**src/rtl/q7_pkg.sv**
```systemverilog
// Shared Q1.7 constants and state encoding for the multiplier and downstream Q1.7 stages.
package q7_pkg;

  localparam logic signed [7:0] Q7_MAX = 8'sh7f;
  localparam logic signed [7:0] Q7_MIN = 8'sh80;

  typedef enum logic [1:0] {
    StIdle  = 2'd0,
    StAccum = 2'd1,
    StHold  = 2'd2
  } q7_state_e;

endpackage

```
**src/rtl/q7_sat.sv**
```systemverilog
// Clamps a signed IN_W value into the Q1.7 range and flags when clamping occurred.
module q7_sat
  import q7_pkg::*;
#(
  parameter int unsigned IN_W = 16
) (
  input  logic signed [IN_W-1:0] in_val,
  output logic        [7:0]      out_val,
  output logic                   clamped
);

  localparam logic signed [IN_W-1:0] MaxV = IN_W'(Q7_MAX);
  localparam logic signed [IN_W-1:0] MinV = IN_W'(Q7_MIN);

  always_comb begin
    out_val = in_val[7:0];
    clamped = 1'b0;
    if (in_val > MaxV) begin
      out_val = Q7_MAX;
      clamped = 1'b1;
    end else if (in_val < MinV) begin
      out_val = Q7_MIN;
      clamped = 1'b1;
    end
  end

endmodule

```
**src/rtl/q7_dot_accumulator.sv**
```systemverilog
// Streaming Q1.7 dot-product: accumulates product beats per vector, emits one saturated result.
module q7_dot_accumulator
  import q7_pkg::*;
#(
  parameter int unsigned ACC_W = 16,
  parameter int unsigned CNT_W = 8
) (
  input  logic             clk,
  input  logic             rst_n,
  input  logic             in_valid,
  output logic             in_ready,
  input  logic [7:0]       in_data,
  input  logic             in_last,
  output logic             out_valid,
  input  logic             out_ready,
  output logic [7:0]       out_data,
  output logic             out_sat,
  output logic [CNT_W-1:0] out_count
);

  localparam logic signed [ACC_W-1:0] AccMax = {1'b0, {(ACC_W-1){1'b1}}};
  localparam logic signed [ACC_W-1:0] AccMin = {1'b1, {(ACC_W-1){1'b0}}};

  q7_state_e               state_q, state_d;
  logic signed [ACC_W-1:0] acc_q, acc_d;
  logic [CNT_W-1:0]        cnt_q, cnt_d;
  logic                    sticky_q, sticky_d;
  logic [7:0]              out_data_q, out_data_d;
  logic                    out_sat_q, out_sat_d;
  logic [CNT_W-1:0]        out_count_q, out_count_d;

  logic signed [ACC_W:0]   sum;
  logic                    acc_ovf;
  logic signed [ACC_W-1:0] acc_next;
  logic [CNT_W-1:0]        cnt_inc;
  logic [7:0]              sat_val;
  logic                    sat_clamped;
  logic                    beat_acc;

  // One guard bit is enough: a single 8-bit addend can overflow ACC_W by at most one bit.
  assign sum      = {acc_q[ACC_W-1], acc_q} + {{(ACC_W-7){in_data[7]}}, in_data};
  assign acc_ovf  = sum[ACC_W] ^ sum[ACC_W-1];
  assign acc_next = acc_ovf ? (sum[ACC_W] ? AccMin : AccMax) : sum[ACC_W-1:0];
  assign cnt_inc  = (&cnt_q) ? cnt_q : cnt_q + CNT_W'(1);

  q7_sat #(
    .IN_W(ACC_W)
  ) u_sat (
    .in_val (acc_next),
    .out_val(sat_val),
    .clamped(sat_clamped)
  );

  assign in_ready  = (state_q != StHold);
  assign out_valid = (state_q == StHold);
  assign beat_acc  = in_valid && in_ready;
  assign out_data  = out_data_q;
  assign out_sat   = out_sat_q;
  assign out_count = out_count_q;

  always_comb begin
    state_d     = state_q;
    acc_d       = acc_q;
    cnt_d       = cnt_q;
    sticky_d    = sticky_q;
    out_data_d  = out_data_q;
    out_sat_d   = out_sat_q;
    out_count_d = out_count_q;
    unique case (state_q)
      StIdle, StAccum: begin
        if (beat_acc) begin
          acc_d    = acc_next;
          cnt_d    = cnt_inc;
          sticky_d = sticky_q | acc_ovf;
          if (in_last) begin
            state_d     = StHold;
            out_data_d  = sat_val;
            out_sat_d   = sticky_q | acc_ovf | sat_clamped;
            out_count_d = cnt_inc;
          end else begin
            state_d = StAccum;
          end
        end
      end
      StHold: begin
        if (out_ready) begin
          state_d  = StIdle;
          acc_d    = '0;
          cnt_d    = '0;
          sticky_d = 1'b0;
        end
      end
      default: state_d = StIdle;
    endcase
  end

  always_ff @(posedge clk or negedge rst_n) begin
    if (!rst_n) begin
      state_q     <= StIdle;
      acc_q       <= '0;
      cnt_q       <= '0;
      sticky_q    <= 1'b0;
      out_data_q  <= 8'h00;
      out_sat_q   <= 1'b0;
      out_count_q <= '0;
    end else begin
      state_q     <= state_d;
      acc_q       <= acc_d;
      cnt_q       <= cnt_d;
      sticky_q    <= sticky_d;
      out_data_q  <= out_data_d;
      out_sat_q   <= out_sat_d;
      out_count_q <= out_count_d;
    end
  end

endmodule

```
**config.mk**
```make
export PLATFORM = ihp-sg13g2
export DESIGN_NAME = q7_dot_accumulator
export DESIGN_NICKNAME = d
export VERILOG_FILES = /design/src/rtl/q7_pkg.sv /design/src/rtl/q7_sat.sv /design/src/rtl/q7_dot_accumulator.sv
export SDC_FILE = /design/constraint.sdc
export NUM_CORES = 1
export LEC_CHECK = 0
export BUFFER_PORTS_ARGS = -buffer_cell sg13g2_buf_2
export CORE_UTILIZATION = 60
export DETAILED_ROUTE_END_ITERATION = 8
export PLACE_DENSITY_LB_ADDON = 0.05
export SLEW_MARGIN = 20
export SYNTH_ARGS = -nofsm -noshare
export SYNTH_HDL_FRONTEND = slang
export SYNTH_SLANG_ARGS = --single-unit
```
**constraint.sdc**
```tcl
create_clock -name clk -period 2.3 [get_ports clk]
set_input_delay 0.23 -clock clk [delete_from_list [all_inputs] [get_ports clk]]
set_output_delay 0.23 -clock clk [all_outputs]
set_load 0.005 [all_outputs]
```
==> out/metrics.yaml, run 1 <==
fin_crit_ps: 2120
cts_buffers: 9
finalSetupTns_ps: 0
wirelength_um: 10600
start_util: 0.629
r2r_end: "out_data[3]$_DFFE_PN0P_"
max_freq_mhz: 471
core_area_mm2: 0.00858
cts.path.max_buffers: 2
taps: 0
nets: 469
fin_area_mm2: 0.00606
clock_latency_ps: 230
post_drt_wl_per_cell_um: 23.2
diodes: 0
max-vdd-ir-drop_v: 0.00367
setup_viol: 0
clk_pin_slew_worst_paths_ps: 40
r2r_start: "acc_q[0]$_DFFE_PN0P_"
mostFrequentLayoutCell: "o21ai_1"
wl_metal3_um: 4890
routed.top_layer: "Metal4"
num-fill-cells: 458
io_pins: 32
grt_use_total: 0.0879
worstSetupStartpointType: "flop"
ys_warn_count: 1
io_buffer_count: 31
fin_worst_skew_ps: 2.24
gp_congestion: 0.474
r2r_setup_slack_ps: 180
seq_area_mm2: 0.00216
multi_input_area_mm2: 0.00299
grt_pass1_vias: 3042
die_x_um: 130
grt_max_degree: 9
wl_metal2_um: 5400
fanout_violations: 0
startpoint: "acc_q[0]$_DFFE_PN0P_"
slew_headroom: 0.877
setup_ws_ps: 177
status: "finished clean"
p_per_area_mw_per_mm2: 526
power.leakage_uw: 0.177
drt_iter0_drc: 160
crit_type: "flop to flop"
cpPeakStageDelay_ps: 260
drtAntennaViolNets: 0
vias: 2916
worstMarginPinSlew_ps: 309
pre_cts_ws_ps: -29.2
hold_path_depth: 2
cts_sinks: 44
path_buf_inv: 2
drive_gt1_frac: 0.109
grt_pass1_wl_um: 17500
dp_hpwl_um: 8510
rows: 24
root_buffer: "buf_4"
cts_tree: "done"
finalHoldViolations: 0
mostFrequentLayoutCells: "49 x o21ai_1, 45 x buf_1, 43 x dfrbpq_1, 41 x nand2_1, 34 x buf_2"
holdWs_ps: 199
required_ps: 2400
yosysSeqAreaShare: 0.399
cts_max_level: 3
viasPerCell: 6.37
die_area_mm2: 0.0169
slowest_stage: "or4_1"
place_area_mm2: 0.00584
worstHoldEndpoint: "cnt_q[5]$_DFFE_PN0P_"
yosys.cell_types.count: 28
area_growth_syn_to_layout_pct: 12.4
antenna_found_initial: 0
reg2reg_depth: 12
die_height_um: 130
syn_area_mm2: 0.00540
dr_wl_metal4_um: 331
post-route-period-util: 0.923
critPathCaptureType: "flop"
maxCapViolations: 0
synthCells: 384
drcViolationCount: 0
overflow: 0
crit_chain: "nand3_1 > a221oi_1 > o21ai_1 > buf_1 > a21oi_2 > and2_1 > buf_1 > or3_1 > nand4_1 > or4_1 > a21o_2 > o21ai_1"
cp_top_family: "simple AND/OR/NAND/NOR gates"
ys_ff_latch: 44
syn_area_per_cell_um2: 14.1
slew_violations: 0
hp-start: "out_ready"
worstPathArrival_ps: 2220
syn-num-nets: 397
hp-class: "input pin to flop"
worst-path-max-fanout: 7
dr.pass1.iters: 4
[synth_stat cells]
library cell | number | area share
nand3_1 | 15 | 0.025
dfrbpq_1 | 44 | 0.40
o21ai_1 | 49 | 0.082
nand2_1 | 41 | 0.055
xnor2_1 | 17 | 0.046
buf_4 | 2 | 0.0054
a21oi_1 | 35 | 0.059
nand2b_1 | 5 | 0.0084
a21o_1 | 6 | 0.014
inv_1 | 23 | 0.023
or3_1 | 3 | 0.0071
buf_1 | 15 | 0.020
nand3b_1 | 2 | 0.0047
and4_1 | 2 | 0.0054
nor3_1 | 20 | 0.034
a221oi_1 | 10 | 0.027
buf_2 | 1 | 0.0017
mux2_1 | 6 | 0.020
nor2_1 | 24 | 0.032
nor2b_1 | 6 | 0.010
and3_1 | 3 | 0.0071
a22oi_1 | 12 | 0.024
or4_1 | 4 | 0.011
and2_1 | 12 | 0.020
xor2_1 | 8 | 0.022
nand4_1 | 6 | 0.012
nor4_1 | 7 | 0.014
or2_1 | 6 | 0.010
[per-stage QoR]
step                cells  total power [uW]   util
global route          458              3390  0.707
floorplan             384              2410      -
CTS                   453              3130  0.699
detailed placement    440              2810  0.681
global placement      440              2790  0.681
finish                458              3190  0.707
[layer usage]
metal | vias to the layer above | global-route usage
Metal1 | 1542 | -
Metal2 | 1308 | 0.218
Metal3 | 66 | 0.142
Metal4 | 0 | 0.000551
Metal5 | - | 0
[power by group]
group,switching (uW),internal [uW],total (uW)
Clock,167,149,316
Combinational,748,561,1310
Sequential,156,1410,1560
Total,1070,2120,3190
[layout make-up]
cell class	instances	share of cell area
clock buffer	9	0.0215
clock inverter	4	0.00359
inverter	23	0.0209
multi-input combinational	299	0.493
sequential	44	0.356
timing repair buffer	79	0.105
[state kept, by name, indices dropped and copies added, names as in the netlist]
name and flops:
acc_q 16, cnt_q 8, out_count 8, out_data 8
state_q 2, out_sat 1, sticky_q 1
[how the worst max path moves through the flow]
stage                                    to  slack, ps  cells past startpoint
CTS                 out_data[3]$_DFFE_PN0P_         40                     12
global placement    out_data[1]$_DFFE_PN0P_         60                     12
floorplan           out_data[0]$_DFFE_PN0P_        210                     13
global route        out_data[3]$_DFFE_PN0P_        -40                     12
detailed placement  out_data[0]$_DFFE_PN0P_        -30                     13
finish              out_data[3]$_DFFE_PN0P_        180                     12
[logic make-up after synthesis]
| group | synth area share |
|---|---|
| AND/OR/NAND/NOR | 0.256 |
| AO/OA/AOI/OAI | 0.206 |
| flip-flops | 0.399 |
| buffers and inverters | 0.0504 |
| XOR/XNOR | 0.0673 |
| multiplexers | 0.0202 |
[timing repair]
action,in CTS,in global routing
setup buffers,0,5
hold buffers,0,0
hold endpoints to repair,0,0
setup endpoints to repair,0,8
gates resized for setup,0,9
Power figures use the tool's default switching activity.
==> inputs of run 2 (changes only) <==
--- a/config.mk
+++ b/config.mk
@@ -6,7 +6,10 @@
 export NUM_CORES = 1
 export LEC_CHECK = 0
 export BUFFER_PORTS_ARGS = -buffer_cell sg13g2_buf_2
-export CORE_UTILIZATION = 60
+export CAP_MARGIN = 20
+export CELL_PAD_IN_SITES_DETAIL_PLACEMENT = 0
+export CELL_PAD_IN_SITES_GLOBAL_PLACEMENT = 1
+export CORE_UTILIZATION = 47
 export DETAILED_ROUTE_END_ITERATION = 8
 export PLACE_DENSITY_LB_ADDON = 0.05
 export SLEW_MARGIN = 20
==> run 2 against run 1 <==
Effect of this change:
- first-iteration DRC count rose by 10%
- critical path type unchanged
- total power rose by 1.6%
- utilization shrank 14 points
==> out/metrics.yaml, run 2 (same netlist as run 1, synthesis figures left out) <==
routed.top_layer: "Metal4"
grt_pass1_wl_um: 18600  # +6.0%
vias: 2998  # +2.8%
largest-register: "acc_q"
crit_type: "flop to flop"
setup_ws_ps: 171  # -6.08 ps
worstPathArrival_ps: 2230  # about the same
core_area_mm2: 0.0109  # +27%
dr.pass1.iters: 4  # unchanged
worstSetupStartpointType: "flop"
grt_use_total: 0.0799  # -0.00800
gp_congestion: 0.480  # +1.4%
root_buffer: "buf_4"
io_buffer_count: 31  # unchanged
cts_buffers: 9  # unchanged
final_core_util: 0.565  # -0.142
rows: 27  # +13%
drcViolationCount: 0  # unchanged
fin_crit_ps: 2130  # +6.08 ps
wirelength_um: 11300  # +6.3%
worst-path-max-fanout: 7  # unchanged
hp-class: "input pin to asynchronous set/reset pin"
slowest_stage: "a221oi_1"
pre_cts_ws_ps: 7.29  # +36.5 ps
fin_worst_skew_ps: 3.63  # +1.39 ps
io_pins: 32  # unchanged
status: "finished clean"
path_buf_inv: 1  # -1
drive_gt1_frac: 0.116  # +0.00646
post_drt_wl_per_cell_um: 24.2  # +4.2%
p_per_area_mw_per_mm2: 527  # +0.29%
post-route-period-util: 0.926  # +0.00264
drt_iter0_drc: 176  # +10%
cp_top_family: "compound AO/OA/AOI/OAI gates"
worstMarginPinSlew_ps: 312  # +3.63 ps
cts_max_level: 3  # unchanged
required_ps: 2400  # about the same
die_x_um: 142  # +9.5%
power.leakage_uw: 0.318  # +79%
viasPerCell: 6.42  # +0.83%
wl_metal2_um: 5700  # +5.6%
rsz0062_at_grt: "yes"
mostFrequentLayoutCells: "52 x buf_1, 49 x o21ai_1, 42 x dfrbpq_1, 41 x nand2_1, 36 x buf_2"
finalHoldViolations: 0  # unchanged
holdWs_ps: 200  # +0.501 ps
crit_chain: "nand3_1 > a221oi_1 > o21ai_1 > a221oi_1 > buf_2 > mux2_1 > xnor2_1 > nand4_1 > nor2b_2 > or4_1 > a21o_2 > o21ai_1"
grt_pass1_vias: 3073  # +1.0%
nets: 478  # +1.9%
area_growth_syn_to_layout_pct: 13.9
maxCapViolations: 0  # unchanged
wl_metal3_um: 5280  # +7.9%
die_area_mm2: 0.0202  # +20%
fanout_violations: 0  # unchanged
antenna_found_initial: 0  # unchanged
dr_wl_metal4_um: 307  # -7.3%
diodes: 0  # unchanged
slew_violations: 0  # unchanged
setup_viol: 0  # unchanged
clock_latency_ps: 230  # about the same
critPathCaptureType: "flop"
num-fill-cells: 645  # +41%
max-vdd-ir-drop_v: 0.00445  # +21%
cts_sinks: 44  # unchanged
cts_tree: "done"
taps: 0  # unchanged
die_height_um: 142  # +9.5%
largest_register_ffs: 16  # unchanged
cpPeakStageDelay_ps: 230  # -30 ps
grt_max_degree: 9  # unchanged
cts.path.max_buffers: 2  # unchanged
dp_hpwl_um: 8850  # +4.0%
max_freq_mhz: 470  # -0.29%
slew_headroom: 0.875  # -0.00145
clk_pin_slew_worst_paths_ps: 50  # about the same
drtAntennaViolNets: 0  # unchanged
mostFrequentLayoutCell: "buf_1"
start_util: 0.496  # -0.133
overflow: 0  # unchanged
finalSetupTns_ps: 0  # unchanged
## run 2: cell types whose count changed in the layout (fill, tap and decap cells not counted), sizes merged
cell | before | now
buf | 88 | 97
## run 2: worst paths after layout
path | start | end | slack (ps) | cells after the start
max | acc_q[1]$_DFFE_PN0P_ | out_data[0]$_DFFE_PN0P_ | 170 | 12
min | rst_n | out_count[0]$_DFFE_PN0P_ | 200 | 1
max reg2reg | acc_q[1]$_DFFE_PN0P_ | out_data[0]$_DFFE_PN0P_ | 170 | 12
min reg2reg | state_q[1]$_DFFE_PN0P_ | state_q[0]$_DFFE_PN0P_ | 280 | 1
max in group asynchronous | rst_n | acc_q[7]$_DFFE_PN0P_ | 1420 | 4
min in group clk | out_ready | cnt_q[5]$_DFFE_PN0P_ | 200 | 2
## run 2: cell type report
type	instances	area (um2)	area share
multi-input cells	299	3000	0.489
flip-flops and latches	44	2160	0.351
repair buffers	88	704	0.115
clock buffers	9	131	0.0213
inverters	23	125	0.0204
clock inverters	4	21.8	0.00354
## run 2: routing by layer
metal   up-vias  track usage
Metal3       67        0.131
Metal4        0            0
Metal2     1373        0.196
Metal1     1558            -
Metal5        -            0
## run 2: power by group
part / switching, uW / internal, uW / total [uW]
clock network: 171 / 149 / 320
registers: 156 / 1410 / 1560
logic: 771 / 584 / 1360
total: 1100 / 2140 / 3240
## run 2: what timing repair did
item,4_1_cts,5_1_grt
hold buffers,0,0
setup endpoints to repair,0,8
setup buffers,0,7
resized for setup,0,11
## run 2: worst register-to-register path, delay by kind of cell, from the launching register on
kind | cells | stage delay [ps]
AOI/OAI and AO/OA | 5 | 820
and+or+nand+nor | 4 | 550
xor gates and xnor gates | 1 | 110
DFF | 1 | 200
muxes | 1 | 170
buffers and inverters | 1 | 130
## run 2: stage by stage
stage | area [um2] | power [uW] | cells
floorplan | 5400 | 2410 | 384
global placement | 5900 | 2850 | 447
detailed placement | 5900 | 2850 | 447
CTS | 6050 | 3180 | 460
global route | 6140 | 3470 | 467
finish | 6140 | 3240 | 467
==> inputs of run 3 (changes only) <==
--- a/config.mk
+++ b/config.mk
@@ -9,10 +9,11 @@
 export CAP_MARGIN = 20
 export CELL_PAD_IN_SITES_DETAIL_PLACEMENT = 0
 export CELL_PAD_IN_SITES_GLOBAL_PLACEMENT = 1
-export CORE_UTILIZATION = 47
+export CORE_UTILIZATION = 48
 export DETAILED_ROUTE_END_ITERATION = 8
 export PLACE_DENSITY_LB_ADDON = 0.05
 export SLEW_MARGIN = 20
 export SYNTH_ARGS = -nofsm -noshare
 export SYNTH_HDL_FRONTEND = slang
+export SYNTH_HIERARCHICAL = 1
 export SYNTH_SLANG_ARGS = --single-unit
==> run 3 against run 2 <==
Effect of this change:
- synthesized area rose by 6.0%
- largest cell class unchanged
- utilization fell by 2.3 points
- combinational power fell by 5%
- critical path type unchanged
==> out/metrics.yaml, run 3 <==
r2r_start: "acc_q[2]$_DFFE_PN0P_"
drt_iter0_drc: 178  # +1.1%
p_per_area_mw_per_mm2: 511  # -3.0%
hp-class: "input pin to flop"
mostFrequentLayoutCells: "44 x dfrbpq_1, 44 x buf_1, 34 x buf_2, 32 x nand2_1, 29 x inv_1"
cts_buffers: 9  # unchanged
diodes: 0  # unchanged
grt_max_degree: 9  # unchanged
yosys.cell_types.count: 35  # +25%
largest_register_ffs: 16  # unchanged
crit_chain: "a221oi_1 > a21oi_2 > a221oi_1 > buf_2 > or2_1 > mux2_1 > xnor2_1 > o21ai_1 > and4_2 > nand3_1 > a22oi_1 > mux2_1"
max_freq_mhz: 473  # +0.74%
yosysTopAreaCell: "dfrbpq_1"
io_buffer_count: 31  # unchanged
crit_end: "out_data[0]$_DFFE_PN0P_"
maxCapViolations: 0  # unchanged
cts.path.max_buffers: 2  # unchanged
viasPerCell: 6.49  # +1.1%
switching_share: 0.328  # -0.0106
required_ps: 2420  # +20 ps
fin_area_mm2: 0.00623  # +1.4%
cp_top_family: "compound AO/OA/AOI/OAI gates"
synth_top_area_frac: 0.377  # -0.0224
drive_gt1_frac: 0.115  # -0.000163
synth-main-ff-cell: "dfrbpq_1"
syn-num-nets: 405  # +2.0%
clock_latency_ps: 240  # about the same
die_height_um: 144  # +1.4%
die_area_mm2: 0.0208  # +2.8%
p_total_uw: 3180  # -1.7%
io_pins: 32  # unchanged
max-vdd-ir-drop_v: 0.00614  # +38%
post-route-period-util: 0.919  # -0.00681
clk_pin_slew_worst_paths_ps: 50  # about the same
worstMarginPinSlew_ps: 405  # +92.7 ps
fin_worst_skew_ps: 8.99  # +5.36 ps
overflow: 0  # unchanged
die_x_um: 144  # +1.4%
clock_power_share: 0.104  # +0.005
wirelength_um: 11300  # +0.26%
worst-path-max-fanout: 8  # +1
r2r_setup_slack_ps: 190  # +20 ps
cts_tree: "done"
power_switching_uw: 1050  # -4.8%
syn_area_per_cell_um2: 14.6  # +3.8%
p_seq_frac: 0.490  # +0.007
startpoint: "acc_q[2]$_DFFE_PN0P_"
cpPeakStageDelay_ps: 260  # +30 ps
fin_crit_ps: 2110  # -15.7 ps
p_int_uw: 2140  # -0.15%
area_growth_syn_to_layout_pct: 8.92
r2r_end: "out_data[0]$_DFFE_PN0P_"
yosysSeqAreaShare: 0.377  # -0.0224
critPathCaptureType: "flop"
setup_viol: 0  # unchanged
pre_cts_ws_ps: -3.34  # -10.6 ps
taps: 0  # unchanged
grt_pass1_wl_um: 18300  # -1.7%
dr.pass1.iters: 4  # unchanged
synthCells: 392  # +2.1%
grt_pass1_vias: 3029  # -1.4%
gp_congestion: 0.490  # +2.0%
slew_violations: 0  # unchanged
post_drt_wl_per_cell_um: 24.7  # +2.0%
num-fill-cells: 693  # +7.4%
drtAntennaViolNets: 0  # unchanged
ys_warn_count: 4  # +3
grt_use_total: 0.0746  # -0.00535
ys_ff_latch: 44  # unchanged
finalSetupTns_ps: 0  # unchanged
cp.depth: 12  # unchanged
antenna_found_initial: 0  # unchanged
worstSetupStartpointType: "flop"
nets: 470  # -1.7%
path_buf_inv: 1  # unchanged
fanout_violations: 0  # unchanged
synth_area_leaders: "dfrbpq_1 38%, mux2_1 5.1%, a21oi_1 4.4%"
syn_area_mm2: 0.00572  # +6.0%
vias: 2978  # -0.67%
power.leakage_uw: 0.349  # +9.8%
cts_max_level: 3  # unchanged
dp_hpwl_um: 8730  # -1.3%
rows: 28  # +3.7%
holdWs_ps: 180  # -19.9 ps
yosysMostFrequentCell: "dfrbpq_1"
setup_ws_ps: 187  # +15.7 ps
core_area_mm2: 0.0115  # +5.6%
synth_top_cells_by_count: "44 x dfrbpq_1, 32 x nand2_1, 28 x a21oi_1, 27 x nor2_1, 27 x o21ai_1"
cts_hold_repair.buffers: 0  # unchanged
largest-register: "acc_q"
slowest_stage: "and4_2"
root_buffer: "buf_4"
comb_power_share: 0.406  # -0.012
start_util: 0.498  # +0.00178
place_area_mm2: 0.00601  # +2.0%
worstPathArrival_ps: 2230  # about the same
crit_type: "flop to flop"
reg2reg_depth: 12  # unchanged
status: "finished clean"
cts_sinks: 44  # unchanged
slew_headroom: 0.839  # -0.0370
finalHoldViolations: 0  # unchanged
drcViolationCount: 0  # unchanged
[run 3: cell types whose count changed after synthesis, moves of 7 or more]
cell     before  now
a21o_1        6   16
nor3_1       20   11
nand3_1      15   23
o21ai_1      49   27
mux2_1        6   16
a21oi_1      35   28
nand2_1      41   32
[run 3: logic make-up (layout without fill, tap and decap cells)]
| group | after synthesis | after routing | synth area share |
|---|---|---|---|
| AO/OA/AOI/OAI | 97 | 97 | 0.180 |
| AND/OR/NAND/NOR | 166 | 166 | 0.269 |
| multiplexers | 16 | 16 | 0.0508 |
| XOR/XNOR | 19 | 19 | 0.0482 |
| buffers and inverters | 50 | 117 | 0.0746 |
| flip-flops | 44 | 44 | 0.377 |
[run 3: worst min-delay path by stage]
stage / start / to / slack, ps / cells past startpoint
final: out_ready / cnt_q[3]$_DFFE_PN0P_ / 180 / 2
after global routing: out_ready / cnt_q[1]$_DFFE_PN0P_ / 170 / 2
after CTS: out_ready / cnt_q[3]$_DFFE_PN0P_ / 170 / 2
after detailed placement: state_q[1]$_DFFE_PN0P_ / state_q[0]$_DFFE_PN0P_ / 280 / 1
after global placement: state_q[1]$_DFFE_PN0P_ / state_q[0]$_DFFE_PN0P_ / 270 / 1
after floorplan: state_q[1]$_DFFE_PN0P_ / state_q[0]$_DFFE_PN0P_ / 250 / 1
[run 3: final cells by class]
type | instances | area [um2] | share of cell area
multi-input cells | 298 | 3140 | 0.504
inverters | 25 | 136 | 0.0219
flip-flops and latches | 44 | 2160 | 0.346
repair buffers | 79 | 642 | 0.103
clock inverters | 4 | 21.8 | 0.00350
clock buffers | 9 | 131 | 0.0210
[run 3: metal layers]
metal | vias up | routed length (um) | track usage
Metal5 | - | 0 | 0
Metal4 | 0 | 276 | 0
Metal3 | 59 | 5050 | 0.118
Metal2 | 1361 | 5990 | 0.188
Metal1 | 1558 | - | -
[run 3: per-stage QoR]
step	cells	util
final	459	0.542
after global routing	459	0.542
after CTS	452	0.537
after detailed placement	439	0.524
after global placement	439	0.524
after floorplan	392	-
[run 3: power groups by stage]
stage                     logic (uW)  registers [uW]  clock network [uW]
after global placement          1250            1570                   0
after CTS                       1270            1560                 340
after floorplan                  938            1540                   0
after global routing            1450            1590                 369
final                           1290            1560                 330
after detailed placement        1260            1570                   0
[run 3: repair_timing]
action                     CTS  global route
setup buffers                0             7
resized for setup            0             3
setup endpoints to repair    0             8
